`src/rtl/tl_ul_arb_2to1.sv`:
```
// tl_ul_arb_2to1: two-master to one-slave TileLink-UL (32-bit, single-beat) arbiter.
//
// A channel: round-robin between the two masters with a sticky grant so that a
// stalled request keeps s_a_* stable until it is accepted. The granted master's
// index is prepended to its source ID on s_a_source.
// D channel: responses are routed back by s_d_source[SRC_W]; fields fan out to
// both masters with only the low SRC_W source bits.
// Each master has a 4-bit outstanding counter; a master at MAX_OUT is not
// eligible for the A channel until a response returns.
//
// Optional build macro: TL_ARB_FIXED_PRIO_EN -- replaces round-robin with a
// fixed priority where master 0 wins whenever both masters are eligible.
//
// Ports:
//   clock, reset_n                 clock and asynchronous active-low reset
//   m0_a_* / m1_a_*                upstream A channels (valid/ready + fields)
//   m0_d_* / m1_d_*                upstream D channels (valid/ready + fields)
//   s_a_*                          downstream A channel, source = {idx, src}
//   s_d_*                          downstream D channel
//   m0_outstanding/m1_outstanding  per-master outstanding count (debug)
module tl_ul_arb_2to1 #(
    parameter int unsigned ADDR_W  = 30,
    parameter int unsigned SRC_W   = 2,
    parameter int unsigned MAX_OUT = 4
) (
    input  logic                clock,
    input  logic                reset_n,

    input  logic                m0_a_valid,
    output logic                m0_a_ready,
    input  logic [2:0]          m0_a_opcode,
    input  logic [2:0]          m0_a_param,
    input  logic [1:0]          m0_a_size,
    input  logic [SRC_W-1:0]    m0_a_source,
    input  logic [ADDR_W-1:0]   m0_a_address,
    input  logic [3:0]          m0_a_mask,
    input  logic [31:0]         m0_a_data,
    output logic                m0_d_valid,
    input  logic                m0_d_ready,
    output logic [2:0]          m0_d_opcode,
    output logic [1:0]          m0_d_param,
    output logic [1:0]          m0_d_size,
    output logic [SRC_W-1:0]    m0_d_source,
    output logic                m0_d_denied,
    output logic                m0_d_corrupt,
    output logic [31:0]         m0_d_data,

    input  logic                m1_a_valid,
    output logic                m1_a_ready,
    input  logic [2:0]          m1_a_opcode,
    input  logic [2:0]          m1_a_param,
    input  logic [1:0]          m1_a_size,
    input  logic [SRC_W-1:0]    m1_a_source,
    input  logic [ADDR_W-1:0]   m1_a_address,
    input  logic [3:0]          m1_a_mask,
    input  logic [31:0]         m1_a_data,
    output logic                m1_d_valid,
    input  logic                m1_d_ready,
    output logic [2:0]          m1_d_opcode,
    output logic [1:0]          m1_d_param,
    output logic [1:0]          m1_d_size,
    output logic [SRC_W-1:0]    m1_d_source,
    output logic                m1_d_denied,
    output logic                m1_d_corrupt,
    output logic [31:0]         m1_d_data,

    output logic                s_a_valid,
    input  logic                s_a_ready,
    output logic [2:0]          s_a_opcode,
    output logic [2:0]          s_a_param,
    output logic [1:0]          s_a_size,
    output logic [SRC_W:0]      s_a_source,
    output logic [ADDR_W-1:0]   s_a_address,
    output logic [3:0]          s_a_mask,
    output logic [31:0]         s_a_data,

    input  logic                s_d_valid,
    output logic                s_d_ready,
    input  logic [2:0]          s_d_opcode,
    input  logic [1:0]          s_d_param,
    input  logic [1:0]          s_d_size,
    input  logic [SRC_W:0]      s_d_source,
    input  logic                s_d_denied,
    input  logic                s_d_corrupt,
    input  logic [31:0]         s_d_data,

    output logic [3:0]          m0_outstanding,
    output logic [3:0]          m1_outstanding
);

    localparam int unsigned CNT_W = 4;
    localparam logic [CNT_W-1:0] CNT_MAX = CNT_W'(MAX_OUT);

    logic             lock_q, lock_d;
    logic             lock_idx_q, lock_idx_d;
    logic [CNT_W-1:0] out0_q, out0_d;
    logic [CNT_W-1:0] out1_q, out1_d;
`ifndef TL_ARB_FIXED_PRIO_EN
    logic             rr_ptr_q, rr_ptr_d;
`endif

    logic elig0, elig1;
    logic sel;
    logic a_valid_raw;
    logic a_fire;
    logic d_idx;
    logic d_fire;
    logic inc0, inc1, dec0, dec1;

    assign elig0 = m0_a_valid & (out0_q != CNT_MAX);
    assign elig1 = m1_a_valid & (out1_q != CNT_MAX);

    // Grant selection: locked master first, otherwise the lone or preferred eligible one
    always_comb begin
        sel = 1'b0;
        if (lock_q) begin
            sel = lock_idx_q;
        end else if (elig0 && elig1) begin
`ifdef TL_ARB_FIXED_PRIO_EN
            sel = 1'b0;
`else
            sel = rr_ptr_q;
`endif
        end else if (elig1) begin
            sel = 1'b1;
        end
    end

    // A-channel mux; handshakes are forced low while reset is held
    assign a_valid_raw = sel ? elig1 : elig0;
    assign s_a_valid   = reset_n & a_valid_raw;
    assign a_fire      = s_a_valid & s_a_ready;
    assign m0_a_ready  = reset_n & s_a_ready & ~sel & elig0;
    assign m1_a_ready  = reset_n & s_a_ready &  sel & elig1;

    assign s_a_opcode  = sel ? m1_a_opcode  : m0_a_opcode;
    assign s_a_param   = sel ? m1_a_param   : m0_a_param;
    assign s_a_size    = sel ? m1_a_size    : m0_a_size;
    assign s_a_source  = {sel, (sel ? m1_a_source : m0_a_source)};
    assign s_a_address = sel ? m1_a_address : m0_a_address;
    assign s_a_mask    = sel ? m1_a_mask    : m0_a_mask;
    assign s_a_data    = sel ? m1_a_data    : m0_a_data;

    // D-channel routing by the source tag bit
    assign d_idx      = s_d_source[SRC_W];
    assign m0_d_valid = reset_n & s_d_valid & ~d_idx;
    assign m1_d_valid = reset_n & s_d_valid &  d_idx;
    assign s_d_ready  = reset_n & (d_idx ? m1_d_ready : m0_d_ready);
    assign d_fire     = s_d_valid & s_d_ready;

    assign m0_d_opcode  = s_d_opcode;
    assign m0_d_param   = s_d_param;
    assign m0_d_size    = s_d_size;
    assign m0_d_source  = s_d_source[SRC_W-1:0];
    assign m0_d_denied  = s_d_denied;
    assign m0_d_corrupt = s_d_corrupt;
    assign m0_d_data    = s_d_data;
    assign m1_d_opcode  = s_d_opcode;
    assign m1_d_param   = s_d_param;
    assign m1_d_size    = s_d_size;
    assign m1_d_source  = s_d_source[SRC_W-1:0];
    assign m1_d_denied  = s_d_denied;
    assign m1_d_corrupt = s_d_corrupt;
    assign m1_d_data    = s_d_data;

    assign inc0 = a_fire & ~sel;
    assign inc1 = a_fire &  sel;
    assign dec0 = d_fire & ~d_idx;
    assign dec1 = d_fire &  d_idx;

    // Next-state: sticky grant, round-robin pointer, outstanding counters
    always_comb begin
        lock_d     = lock_q;
        lock_idx_d = lock_idx_q;
        out0_d     = out0_q;
        out1_d     = out1_q;
`ifndef TL_ARB_FIXED_PRIO_EN
        rr_ptr_d   = rr_ptr_q;
`endif
        if (a_fire) begin
            lock_d   = 1'b0;
`ifndef TL_ARB_FIXED_PRIO_EN
            rr_ptr_d = ~sel;
`endif
        end else if (a_valid_raw && !s_a_ready) begin
            lock_d     = 1'b1;
            lock_idx_d = sel;
        end

        // Increment only happens when eligible, so the counter cannot pass MAX_OUT;
        // a stray response at zero saturates rather than wrapping.
        if (inc0 && !dec0) begin
            out0_d = out0_q + CNT_W'(1);
        end else if (dec0 && !inc0 && (out0_q != '0)) begin
            out0_d = out0_q - CNT_W'(1);
        end
        if (inc1 && !dec1) begin
            out1_d = out1_q + CNT_W'(1);
        end else if (dec1 && !inc1 && (out1_q != '0)) begin
            out1_d = out1_q - CNT_W'(1);
        end
    end

    always_ff @(posedge clock or negedge reset_n) begin
        if (!reset_n) begin
            lock_q     <= 1'b0;
            lock_idx_q <= 1'b0;
            out0_q     <= '0;
            out1_q     <= '0;
`ifndef TL_ARB_FIXED_PRIO_EN
            rr_ptr_q   <= 1'b0;
`endif
        end else begin
            lock_q     <= lock_d;
            lock_idx_q <= lock_idx_d;
            out0_q     <= out0_d;
            out1_q     <= out1_d;
`ifndef TL_ARB_FIXED_PRIO_EN
            rr_ptr_q   <= rr_ptr_d;
`endif
        end
    end

    assign m0_outstanding = out0_q;
    assign m1_outstanding = out1_q;

endmodule

```
`config.mk`:
```
export PLATFORM = ihp-sg13g2
export DESIGN_NAME = tl_ul_arb_2to1
export DESIGN_NICKNAME = d
export VERILOG_FILES = /design/src/rtl/tl_ul_arb_2to1.sv
export SDC_FILE = /design/constraint.sdc
export NUM_CORES = 1
export LEC_CHECK = 0
export BUFFER_PORTS_ARGS = -buffer_cell sg13g2_buf_2
export CAP_MARGIN = 0
export CORE_MARGIN = 25
export CORE_UTILIZATION = 32
export DETAILED_ROUTE_END_ITERATION = 6
export HOLD_SLACK_MARGIN = 0.06
export PLACE_DENSITY = 0.84
export SETUP_SLACK_MARGIN = 0.1
export SKIP_CTS_REPAIR_TIMING = 1
export SYNTH_ARGS = -nofsm -noshare
export SYNTH_HDL_FRONTEND = slang
export SYNTH_SLANG_ARGS = --single-unit
```
`constraint.sdc`:
```
create_clock -name clock -period 1.69 [get_ports clock]
set_input_delay 0.2535 -clock clock [delete_from_list [all_inputs] [get_ports clock]]
set_output_delay 0.2535 -clock clock [all_outputs]
set_load 0.005 [all_outputs]
```
==> impl_metrics.env, run 1 <==
export IMPL_route_detailed_vias_per_inst=5.436
export IMPL_layout_cells_most_common_list="253 x sg13g2_buf_2, 76 x sg13g2_mux2_1, 25 x sg13g2_buf_1"
export IMPL_grt_first_pass_wirelength_mm=23.72
export IMPL_cp_buffers_inverters=4
export IMPL_number_of_well_taps=0
export IMPL_synth_net_count=494
export IMPL_grt_use_metal4_pct=0.4662
export IMPL_numPlacedInstances=467
export IMPL_drc_violation_count_after_routing=0
export IMPL_critical_path_slowest_cell="sg13g2_dfrbpq_2"
export IMPL_worst_slew_margin_rel_pct=85.86
export IMPL_placement_rows=28
export IMPL_io_pins=381
export IMPL_postSynth_topFlopCell="sg13g2_dfrbpq_1"
export IMPL_initial_utilization_pct=32.75
export IMPL_top_usage_layer_grt="Metal2"
export IMPL_crit_chain="nor2b_2 -> a21oi_2 -> nor2b_1 -> o21ai_1 -> nand2_2 -> buf_2 -> buf_8 -> buf_8 -> mux2_1 -> buf_2"
export IMPL_detail_route_first_pass_iterations=4
export IMPL_place_gp_congestion=0.7864
export IMPL_layout_cells_non_filler=488
export IMPL_start_kind="flop"
export IMPL_netlist_instances=290
export IMPL_setup_tns_final_ns=0
export IMPL_syn_area_per_cell_sq_um=12.79
export IMPL_netlist_cell_type_count=30
export IMPL_wire_per_inst_microns=39.17
export IMPL_num_antenna_cells=0
export IMPL_dr_first_iter_drc_count=126
export IMPL_report_final_slew_viol_count=0
export IMPL_fraction_of_layout_instances_using_a_drive_strength_above_1_pct=57.38
export IMPL_total_clock_buffers_created_by_cts=3
export IMPL_max_slew_worst_pin_slew_ns=0.3545
export IMPL_worst_ep_arrival_time_ns=1.33
export IMPL_irDropWorstVdd_mv=5.034
export IMPL_grt_overflow_total=0
export IMPL_synth_seq_area_share_pct=14.52
export IMPL_setup_worst_path_end_class="output port"
export IMPL_metal2_usage_pct=22.66
export IMPL_finalClockSkew_ns=0.0003577
export IMPL_path_delay_family="buffers and inverters"
export IMPL_design_core_area_sq_um=11330
export IMPL_global_route_usage_metal3_pct=14.39
export IMPL_postRouteAntennaNets=0
export IMPL_leakage_uw=0.3914
export IMPL_floorplan_die_area_sq_um=24860
export IMPL_place_port_buffers=251
export IMPL_setup_repair_after_global_routing_missed_its_margin="yes"
export IMPL_crit_type="reg -> out"
export IMPL_maxCapViolations=0
export IMPL_layout_nets=693
export IMPL_cts_reportedPaths_clkPinSlew_ns=0.04
export IMPL_min_delay_path_class="in -> reg"
export IMPL_clock_tree_buffer_depth=2
export IMPL_syn_cell_area_sq_um=3710
export IMPL_yosys_warnings=1
export IMPL_grt_usage_pct=9.171
export IMPL_fmax_mhz=629.7
export IMPL_outcome="finished, final reports clean"
export IMPL_clock_tree_htree_level_count=1
export IMPL_period_utilization_pct=93.97
export IMPL_cts_root_buffer_cell="sg13g2_buf_4"
export IMPL_areaGrowthSynthToFinish_pct=56.97
export IMPL_die_width_microns=157.7
export IMPL_worst_path_largest_cell_delay_ns=0.20
export IMPL_layout_cells_most_common="sg13g2_buf_2"
export IMPL_timing_hold_violations_final=0
export IMPL_pwr_density_cell_nw_per_um2=621.3
export IMPL_via_count_of_the_first_global_routing_pass=2564
export IMPL_pin_count_of_the_biggest_net_entering_global_routing=9
export IMPL_post_dp_hpwl_mm=17.56
export IMPL_die_h_microns=157.7
export IMPL_data_required_time_of_the_worst_path_ns=1.44
export IMPL_timing_critical_path_fanout_max=7
export IMPL_via_count=2653
export IMPL_initial_antenna_violation_count=0
export IMPL_clkLatencyLatePin_ns=0.17
export IMPL_cts_tree="done"
export IMPL_layout_min_cycle_time_ns=1.588
export IMPL_postSynthRegisterBits=11
export IMPL_max_fanout_violation_count=0
export IMPL_totalWireLength_mm=19.12
export IMPL_timing_final_setup_violations=0
export IMPL_clkSinkCount=11
==> cell usage after synthesis (2+ instances only) <==
| cell | number | area share (%) |
|---|---|---|
| sg13g2_buf_1 | 88 | 17 |
| sg13g2_mux2_1 | 76 | 37 |
| sg13g2_nor2_1 | 14 | 2.7 |
| sg13g2_dfrbpq_1 | 11 | 15 |
| sg13g2_a21oi_1 | 9 | 2.2 |
| sg13g2_nor3_1 | 8 | 2.0 |
| sg13g2_o21ai_1 | 8 | 2.0 |
| sg13g2_inv_1 | 7 | 1.0 |
| sg13g2_a22oi_1 | 6 | 1.8 |
| sg13g2_buf_2 | 6 | 1.5 |
| sg13g2_nand2_1 | 6 | 1.2 |
| sg13g2_nor2b_1 | 6 | 1.5 |
| sg13g2_and2_1 | 5 | 1.2 |
| sg13g2_and3_1 | 5 | 1.7 |
| sg13g2_nor4_1 | 5 | 1.5 |
| sg13g2_buf_8 | 4 | 2.5 |
| sg13g2_nand2b_1 | 4 | 0.98 |
| sg13g2_or2_1 | 4 | 0.98 |
| sg13g2_a21o_1 | 3 | 1.0 |
| sg13g2_nand3b_1 | 3 | 1.0 |
| sg13g2_buf_4 | 2 | 0.78 |
| sg13g2_or3_1 | 2 | 0.68 |
==> area by class of cell <==
class / instances / area, sq um
inverter: 7 / 38.10
clock inverter: 1 / 5.443
clock buffer: 3 / 43.55
multi-input combinational: 172 / 2317
sequential: 11 / 546.1
fill: 680 / 5505
timing repair buffer: 294 / 2874
==> report_power, final <==
part / total (uW) / internal [uW] / switching, uW
logic: 2930 / 1820 / 1110
clock network: 121 / 66.9 / 53.7
registers: 566 / 504 / 62.1
total: 3620 / 2390 / 1230
==> final timing paths <==
kind	cells past startpoint	slack, ns	start	to
max in group asynchronous	2	1.14	reset_n	rr_ptr_q$_DFFE_PN0P_
min in group asynchronous	2	0.43	reset_n	m1_outstanding[0]$_DFFE_PN0P_
worst min-delay path	2	0.26	s_a_ready	lock_idx_q$_DFFE_PN0P_
worst max-delay path	10	0.10	m1_outstanding[2]$_DFFE_PN0P_	s_a_mask[3]
worst min register to register	1	0.31	m0_outstanding[0]$_DFFE_PN0P_	m0_outstanding[0]$_DFFE_PN0P_
worst max register to register	7	0.31	m0_outstanding[1]$_DFFE_PN0P_	m0_outstanding[3]$_DFFE_PN0P_
==> registers in the layout, summed over array words and instances (netlist names) <==
name            count
m1_outstanding      4
lock_idx_q          1
m0_outstanding      4
lock_q              1
rr_ptr_q            1
==> through the flow <==
step | worst slack (ns) | hold slack, ns | area (sq um) | util [%] | power, uW
6_report | 0.1018 | 0.2572 | 5824 | 51.41 | 3619
5_1_grt | 0.004802 | 0.2568 | 5824 | 51.41 | 3842
4_1_cts | -0.1950 | 0.2513 | 5479 | 48.37 | 3166
3_5_place_dp | -0.01621 | 0.3249 | 5431 | 47.93 | 3036
3_3_place_gp | 0.1523 | 0.3109 | 5416 | 47.81 | 2955
2_1_floorplan | 0.3409 | 0.3098 | 3710 | - | 2106
==> cell families (layout without fill, tap and decap cells) <==
logic type             after synthesis  after routing  share of synthesized area, %
AO/OA/AOI/OAI                       28             28                         7.721
XOR/XNOR                             1              1                        0.3912
buffers and inverters              107            305                         23.03
flip-flops                          11             11                         14.52
multiplexers                        76             76                         37.17
AND/OR/NAND/NOR                     67             67                         17.16
==> per-layer routing <==
layer | vias up | routed length, microns
Metal5 | - | 84
Metal4 | 6 | 527
Metal3 | 87 | 8841
Metal2 | 1237 | 9665
Metal1 | 1323 | -
Note: power is estimated with default switching activity, not from simulation.
==> inputs of run 2 (changes only) <==
- ABC_CLOCK_PERIOD_IN_PS: default -> 1900
- BUFFER_PORTS_ARGS: -buffer_cell sg13g2_buf_2 -> default
- CORE_AREA: default -> 25 25 107 110
- CORE_MARGIN: 25 -> default
- CORE_UTILIZATION: 32 -> default
- DIE_AREA: default -> 0 0 132 135
- DONT_BUFFER_PORTS: default -> 1
- PLACE_DENSITY: 0.84 -> 0.71
- clock period: 1.69 -> 1.9 ns (I/O delays scaled with it)
==> impl_metrics.env, run 2 (same netlist as run 1, synthesis figures left out) <==
export IMPL_placed_area_sq_um=3124
export IMPL_route_detailed_vias_per_inst=7.884
export IMPL_cts_root_buffer_cell="sg13g2_buf_4"
export IMPL_setup_worst_path_end_class="output port"
export IMPL_top_layer="Metal5"
export IMPL_via_count=1766
export IMPL_wl_metal2_mm=7.846
export IMPL_metal3RoutedLength_mm=8.081
export IMPL_clock_tree_buffer_depth=2
export IMPL_path_common_cell="sg13g2_buf_4"
export IMPL_timing_hold_violations_final=0
export IMPL_design_core_area_sq_um=6746
export IMPL_layout_cells_most_common_list="76 x sg13g2_mux2_1, 22 x sg13g2_buf_1, 14 x sg13g2_nor2_1"
export IMPL_number_of_well_taps=0
export IMPL_timing_critical_path_fanout_max=8
export IMPL_postRouteAntennaNets=0
export IMPL_cts_reportedPaths_clkPinSlew_ns=0.05
export IMPL_dr_first_iter_drc_count=148
export IMPL_detailroute_wirelength_metal4_microns=672
export IMPL_maxCapViolations=0
export IMPL_outcome="finished, final reports clean"
export IMPL_clkLatencyLatePin_ns=0.17
export IMPL_layout_min_cycle_time_ns=1.701
export IMPL_via_count_of_the_first_global_routing_pass=1808
export IMPL_place_port_buffers=0
export IMPL_setup_tns_final_ns=0
export IMPL_clkSinkCount=11
export IMPL_grt_usage_pct=11.87
export IMPL_drc_violation_count_after_routing=0
export IMPL_crit_type="reg -> out"
export IMPL_initial_antenna_violation_count=0
export IMPL_totalWireLength_mm=16.71
export IMPL_clock_tree_htree_level_count=1
export IMPL_worst_slew_margin_rel_pct=85.81
export IMPL_layout_cells_most_common="sg13g2_mux2_1"
export IMPL_data_required_time_of_the_worst_path_ns=1.62
export IMPL_start_kind="flop"
export IMPL_finish_instance_area_sq_um=3241
export IMPL_min_delay_path_class="in -> reg"
export IMPL_max_fanout_violation_count=0
export IMPL_finalClockSkew_ns=0.004405
export IMPL_post_dp_hpwl_mm=15.66
export IMPL_timing_final_setup_violations=0
export IMPL_max_slew_worst_pin_slew_ns=0.3558
export IMPL_num_antenna_cells=0
export IMPL_total_clock_buffers_created_by_cts=3
export IMPL_crit_chain="nor2b_2 -> a21oi_2 -> nor2b_1 -> o21ai_1 -> nand2_2 -> buf_4 -> buf_2 -> buf_4 -> mux2_1"
export IMPL_period_utilization_pct=89.50
export IMPL_io_pins=381
export IMPL_pwr_density_cell_nw_per_um2=708.1
export IMPL_report_final_slew_viol_count=0
export IMPL_die_width_microns=132
export IMPL_detail_route_first_pass_iterations=4
export IMPL_grt_first_pass_wirelength_mm=21.09
export IMPL_areaGrowthSynthToFinish_pct=-12.66
export IMPL_worst_path_largest_cell_delay_ns=0.20
export IMPL_fmax_mhz=588.0
export IMPL_cts_tree="done"
export IMPL_layout_nets=429
export IMPL_critical_path_slowest_cell="sg13g2_dfrbpq_2"
export IMPL_worst_ep_arrival_time_ns=1.42
export IMPL_leakage_uw=0.2342
export IMPL_initial_utilization_pct=55.00
export IMPL_setup_repair_after_global_routing_missed_its_margin="yes"
export IMPL_pin_count_of_the_biggest_net_entering_global_routing=18
export IMPL_placement_rows=22
export IMPL_place_gp_congestion=0.7314
export IMPL_wire_per_inst_microns=74.60
export IMPL_die_h_microns=135
export IMPL_fraction_of_layout_instances_using_a_drive_strength_above_1_pct=8.036
export IMPL_floorplan_die_area_sq_um=17820
export IMPL_grt_overflow_total=0
export IMPL_irDropWorstVdd_mv=3.977
run 2: cell types whose count changed in the layout (fill, tap and decap cells not counted):
| cell | before | now |
|---|---|---|
| sg13g2_buf_2 | 253 | 2 |
| sg13g2_dfrbpq_1 | 7 | 8 |
| sg13g2_buf_1 | 25 | 22 |
| sg13g2_buf_8 | 8 | 3 |
| sg13g2_buf_16 | 3 | 0 |
| sg13g2_dfrbpq_2 | 4 | 3 |
| sg13g2_buf_4 | 8 | 6 |
run 2: final timing paths:
check,from,end,slack [ns],cells past startpoint
hold reg to reg,m0_outstanding[1]$_DFFE_PN0P_,m0_outstanding[1]$_DFFE_PN0P_,0.35,1
setup / recovery,m1_outstanding[2]$_DFFE_PN0P_,s_a_address[7],0.20,9
max in group asynchronous,reset_n,lock_idx_q$_DFFE_PN0P_,1.67,0
min in group asynchronous,reset_n,m1_outstanding[3]$_DFFE_PN0P_,0.21,0
hold / removal,s_a_ready,lock_idx_q$_DFFE_PN0P_,0.20,1
setup reg to reg,m0_outstanding[1]$_DFFE_PN0P_,m0_outstanding[1]$_DFFE_PN0P_,0.48,7
run 2: area by class of cell:
type / instances / area, sq um
Clock inverter: 1 / 5.443
Sequential cell: 11 / 544.3
Multi-Input combinational cell: 172 / 2317
Fill cell: 407 / 3505
Inverter: 7 / 38.10
Clock buffer: 3 / 43.55
Timing Repair Buffer: 30 / 292.1
run 2: layer usage:
metal,up-vias,global-route usage [%]
Metal1,791,-
Metal2,885,25.97
Metal3,88,20.30
Metal4,2,1.774
Metal5,-,0.3004
run 2: power by group:
part	switching [uW]	internal (uW)	total (uW)
combinational	774	898	1670
clock	54.2	59.7	114
sequential	62.2	446	509
total	890	1400	2290
run 2: worst max-delay path, delay by kind of cell (launching register included):
kind / cells / cell delay, ns
buf+inv: 3 / 0.39
simple gates: 3 / 0.29
compound gates: 2 / 0.17
flops: 1 / 0.20
mux: 1 / 0.19
run 2: metrics by stage:
stage | setup WS [ns] | cells | hold WS, ns | power (uW) | util (%)
5_1_grt | 0.07534 | 224 | 0.1929 | 2444 | 48.04
3_3_place_gp | 0.2866 | 214 | 0.3434 | 2117 | 46.32
6_report | 0.1994 | 224 | 0.1951 | 2295 | 48.04
2_1_floorplan | 0.5194 | 290 | 0.3098 | 1874 | -
4_1_cts | 0.06907 | 218 | 0.1931 | 2253 | 47.04
3_5_place_dp | 0.2709 | 214 | 0.3485 | 2131 | 46.32
==> inputs of run 3 (changes only) <==
- BUFFER_PORTS_ARGS: default -> -buffer_cell sg13g2_buf_2
- CORE_AREA: 25 25 107 110 -> default
- CORE_MARGIN: default -> 25
- CORE_UTILIZATION: default -> 34
- DIE_AREA: 0 0 132 135 -> default
- DONT_BUFFER_PORTS: 1 -> default
- PLACE_DENSITY: 0.71 -> 0.88
==> impl_metrics.env, run 3 (same netlist as run 1, synthesis figures left out) <==
export IMPL_num_fill_cells=604
export IMPL_outcome="finished, final reports clean"
export IMPL_cts_root_buffer_cell="sg13g2_buf_4"
export IMPL_layout_nets=679
export IMPL_initial_antenna_violation_count=0
export IMPL_pin_count_of_the_biggest_net_entering_global_routing=9
export IMPL_design_core_area_sq_um=10580
export IMPL_cts_tree="done"
export IMPL_post_dp_hpwl_mm=17.00
export IMPL_layout_cells_most_common_list="256 x sg13g2_buf_2, 76 x sg13g2_mux2_1, 19 x sg13g2_buf_1"
export IMPL_crit_type="reg -> out"
export IMPL_irDropWorstVdd_mv=5.448
export IMPL_finish_utilization_pct=51.97
export IMPL_pwr_density_cell_nw_per_um2=515.5
export IMPL_timing_critical_path_fanout_max=8
export IMPL_die_width_microns=154.5
export IMPL_timing_hold_violations_final=0
export IMPL_layout_min_cycle_time_ns=1.717
export IMPL_maxCapViolations=0
export IMPL_placement_rows=27
export IMPL_route_detailed_vias_per_inst=5.741
export IMPL_min_delay_path_class="in -> reg"
export IMPL_clock_tree_htree_level_count=1
export IMPL_via_count=2721
export IMPL_grt_usage_pct=9.678
export IMPL_clkLatencyLatePin_ns=0.17
export IMPL_design_power_total_uw=2835
export IMPL_layout_cells_most_common="sg13g2_buf_2"
export IMPL_initial_utilization_pct=35.07
export IMPL_fraction_of_layout_instances_using_a_drive_strength_above_1_pct=57.17
export IMPL_io_pins=381
export IMPL_finalClockSkew_ns=0.003570
export IMPL_via_count_of_the_first_global_routing_pass=2699
export IMPL_metal3RoutedLength_mm=8.197
export IMPL_worst_slew_margin_rel_pct=87.93
export IMPL_max_fanout_violation_count=0
export IMPL_number_of_well_taps=0
export IMPL_totalWireLength_mm=18.62
export IMPL_grt_first_pass_wirelength_mm=24.43
export IMPL_fmax_mhz=582.5
export IMPL_postRouteAntennaNets=0
export IMPL_setup_worst_path_end_class="output port"
export IMPL_detailroute_wirelength_metal4_microns=713
export IMPL_areaGrowthSynthToFinish_pct=48.22
export IMPL_wire_per_inst_microns=39.29
export IMPL_clock_tree_buffer_depth=2
export IMPL_total_clock_buffers_created_by_cts=3
export IMPL_setup_repair_after_global_routing_missed_its_margin="yes"
export IMPL_period_utilization_pct=90.35
export IMPL_leakage_uw=0.3629
export IMPL_detail_route_first_pass_iterations=4
export IMPL_clkSinkCount=11
export IMPL_grt_overflow_total=0
export IMPL_wl_metal2_mm=9.705
export IMPL_cts_reportedPaths_clkPinSlew_ns=0.04
export IMPL_place_port_buffers=251
export IMPL_drc_violation_count_after_routing=0
export IMPL_worst_ep_arrival_time_ns=1.43
export IMPL_start_kind="flop"
export IMPL_timing_final_setup_violations=0
export IMPL_die_h_microns=154.5
export IMPL_dr_first_iter_drc_count=138
export IMPL_report_final_slew_viol_count=0
export IMPL_place_gp_congestion=0.7013
export IMPL_max_slew_worst_pin_slew_ns=0.3026
export IMPL_floorplan_die_area_sq_um=23860
export IMPL_num_antenna_cells=0
export IMPL_data_required_time_of_the_worst_path_ns=1.62
## run 3: cell types whose count changed in the layout (fill, tap and decap cells not counted), sizes merged
cell  delta
buf    +250
## run 3: metrics by stage
step	setup slack (ns)	hold slack [ns]	instance area (sq um)	std cells	TNS (ns)
3_3_place_gp	0.2240	0.3334	5378	464	0
2_1_floorplan	0.5194	0.3098	3710	290	0
6_report	0.1833	0.2915	5499	474	0
3_5_place_dp	0.1845	0.3350	5378	464	0
5_1_grt	0.07730	0.2901	5499	474	0
4_1_cts	-0.004284	0.2910	5427	468	-0.005875
## run 3: report_power, final
part / internal, uW / switching, uW
logic: 1290 / 907
registers: 446 / 79.4
clock network: 59.7 / 52.6
## run 3: final timing paths
path / from / depth (start not counted) / to / slack, ns
max in group asynchronous: reset_n / 2 / lock_q$_DFFE_PN0P_ / 1.34
min: s_a_ready / 2 / lock_idx_q$_DFFE_PN0P_ / 0.29
min reg2reg: m1_outstanding[1]$_DFFE_PN0P_ / 1 / m1_outstanding[1]$_DFFE_PN0P_ / 0.32
max: m1_outstanding[2]$_DFFE_PN0P_ / 10 / s_a_mask[1] / 0.18
max reg2reg: m0_outstanding[3]$_DFFE_PN0P_ / 7 / m0_outstanding[3]$_DFFE_PN0P_ / 0.49
min in group asynchronous: reset_n / 2 / m0_outstanding[0]$_DFFE_PN0P_ / 0.48
## run 3: cell type report
cell class	count	area, sq um	area share [%]
clock inverter	1	5.443	0.09898
inverter	7	38.10	0.6928
sequential	11	544.3	9.898
multi-input combinational	172	2317	42.13
clock buffer	3	43.55	0.7918
timing repair buffer	280	2551	46.39
## run 3: metal layers
layer	GRT usage (%)	vias to the layer above	share of wire, %
Metal1	-	1290	-
Metal4	0.5168	2	3.8
Metal3	15.10	129	44
Metal5	0	-	0.038
Metal2	24.20	1300	52
## run 3: critical path: stages, from the launching register on
cell and delay [ns]:
sg13g2_dfrbpq_1 0.20, sg13g2_nor2b_2 0.11, sg13g2_a21oi_2 0.08, sg13g2_nor2b_1 0.12
sg13g2_o21ai_1 0.09, sg13g2_nand2_2 0.05, sg13g2_buf_4 0.11, sg13g2_buf_8 0.08
sg13g2_buf_2 0.14, sg13g2_mux2_1 0.19, sg13g2_buf_2 0.09
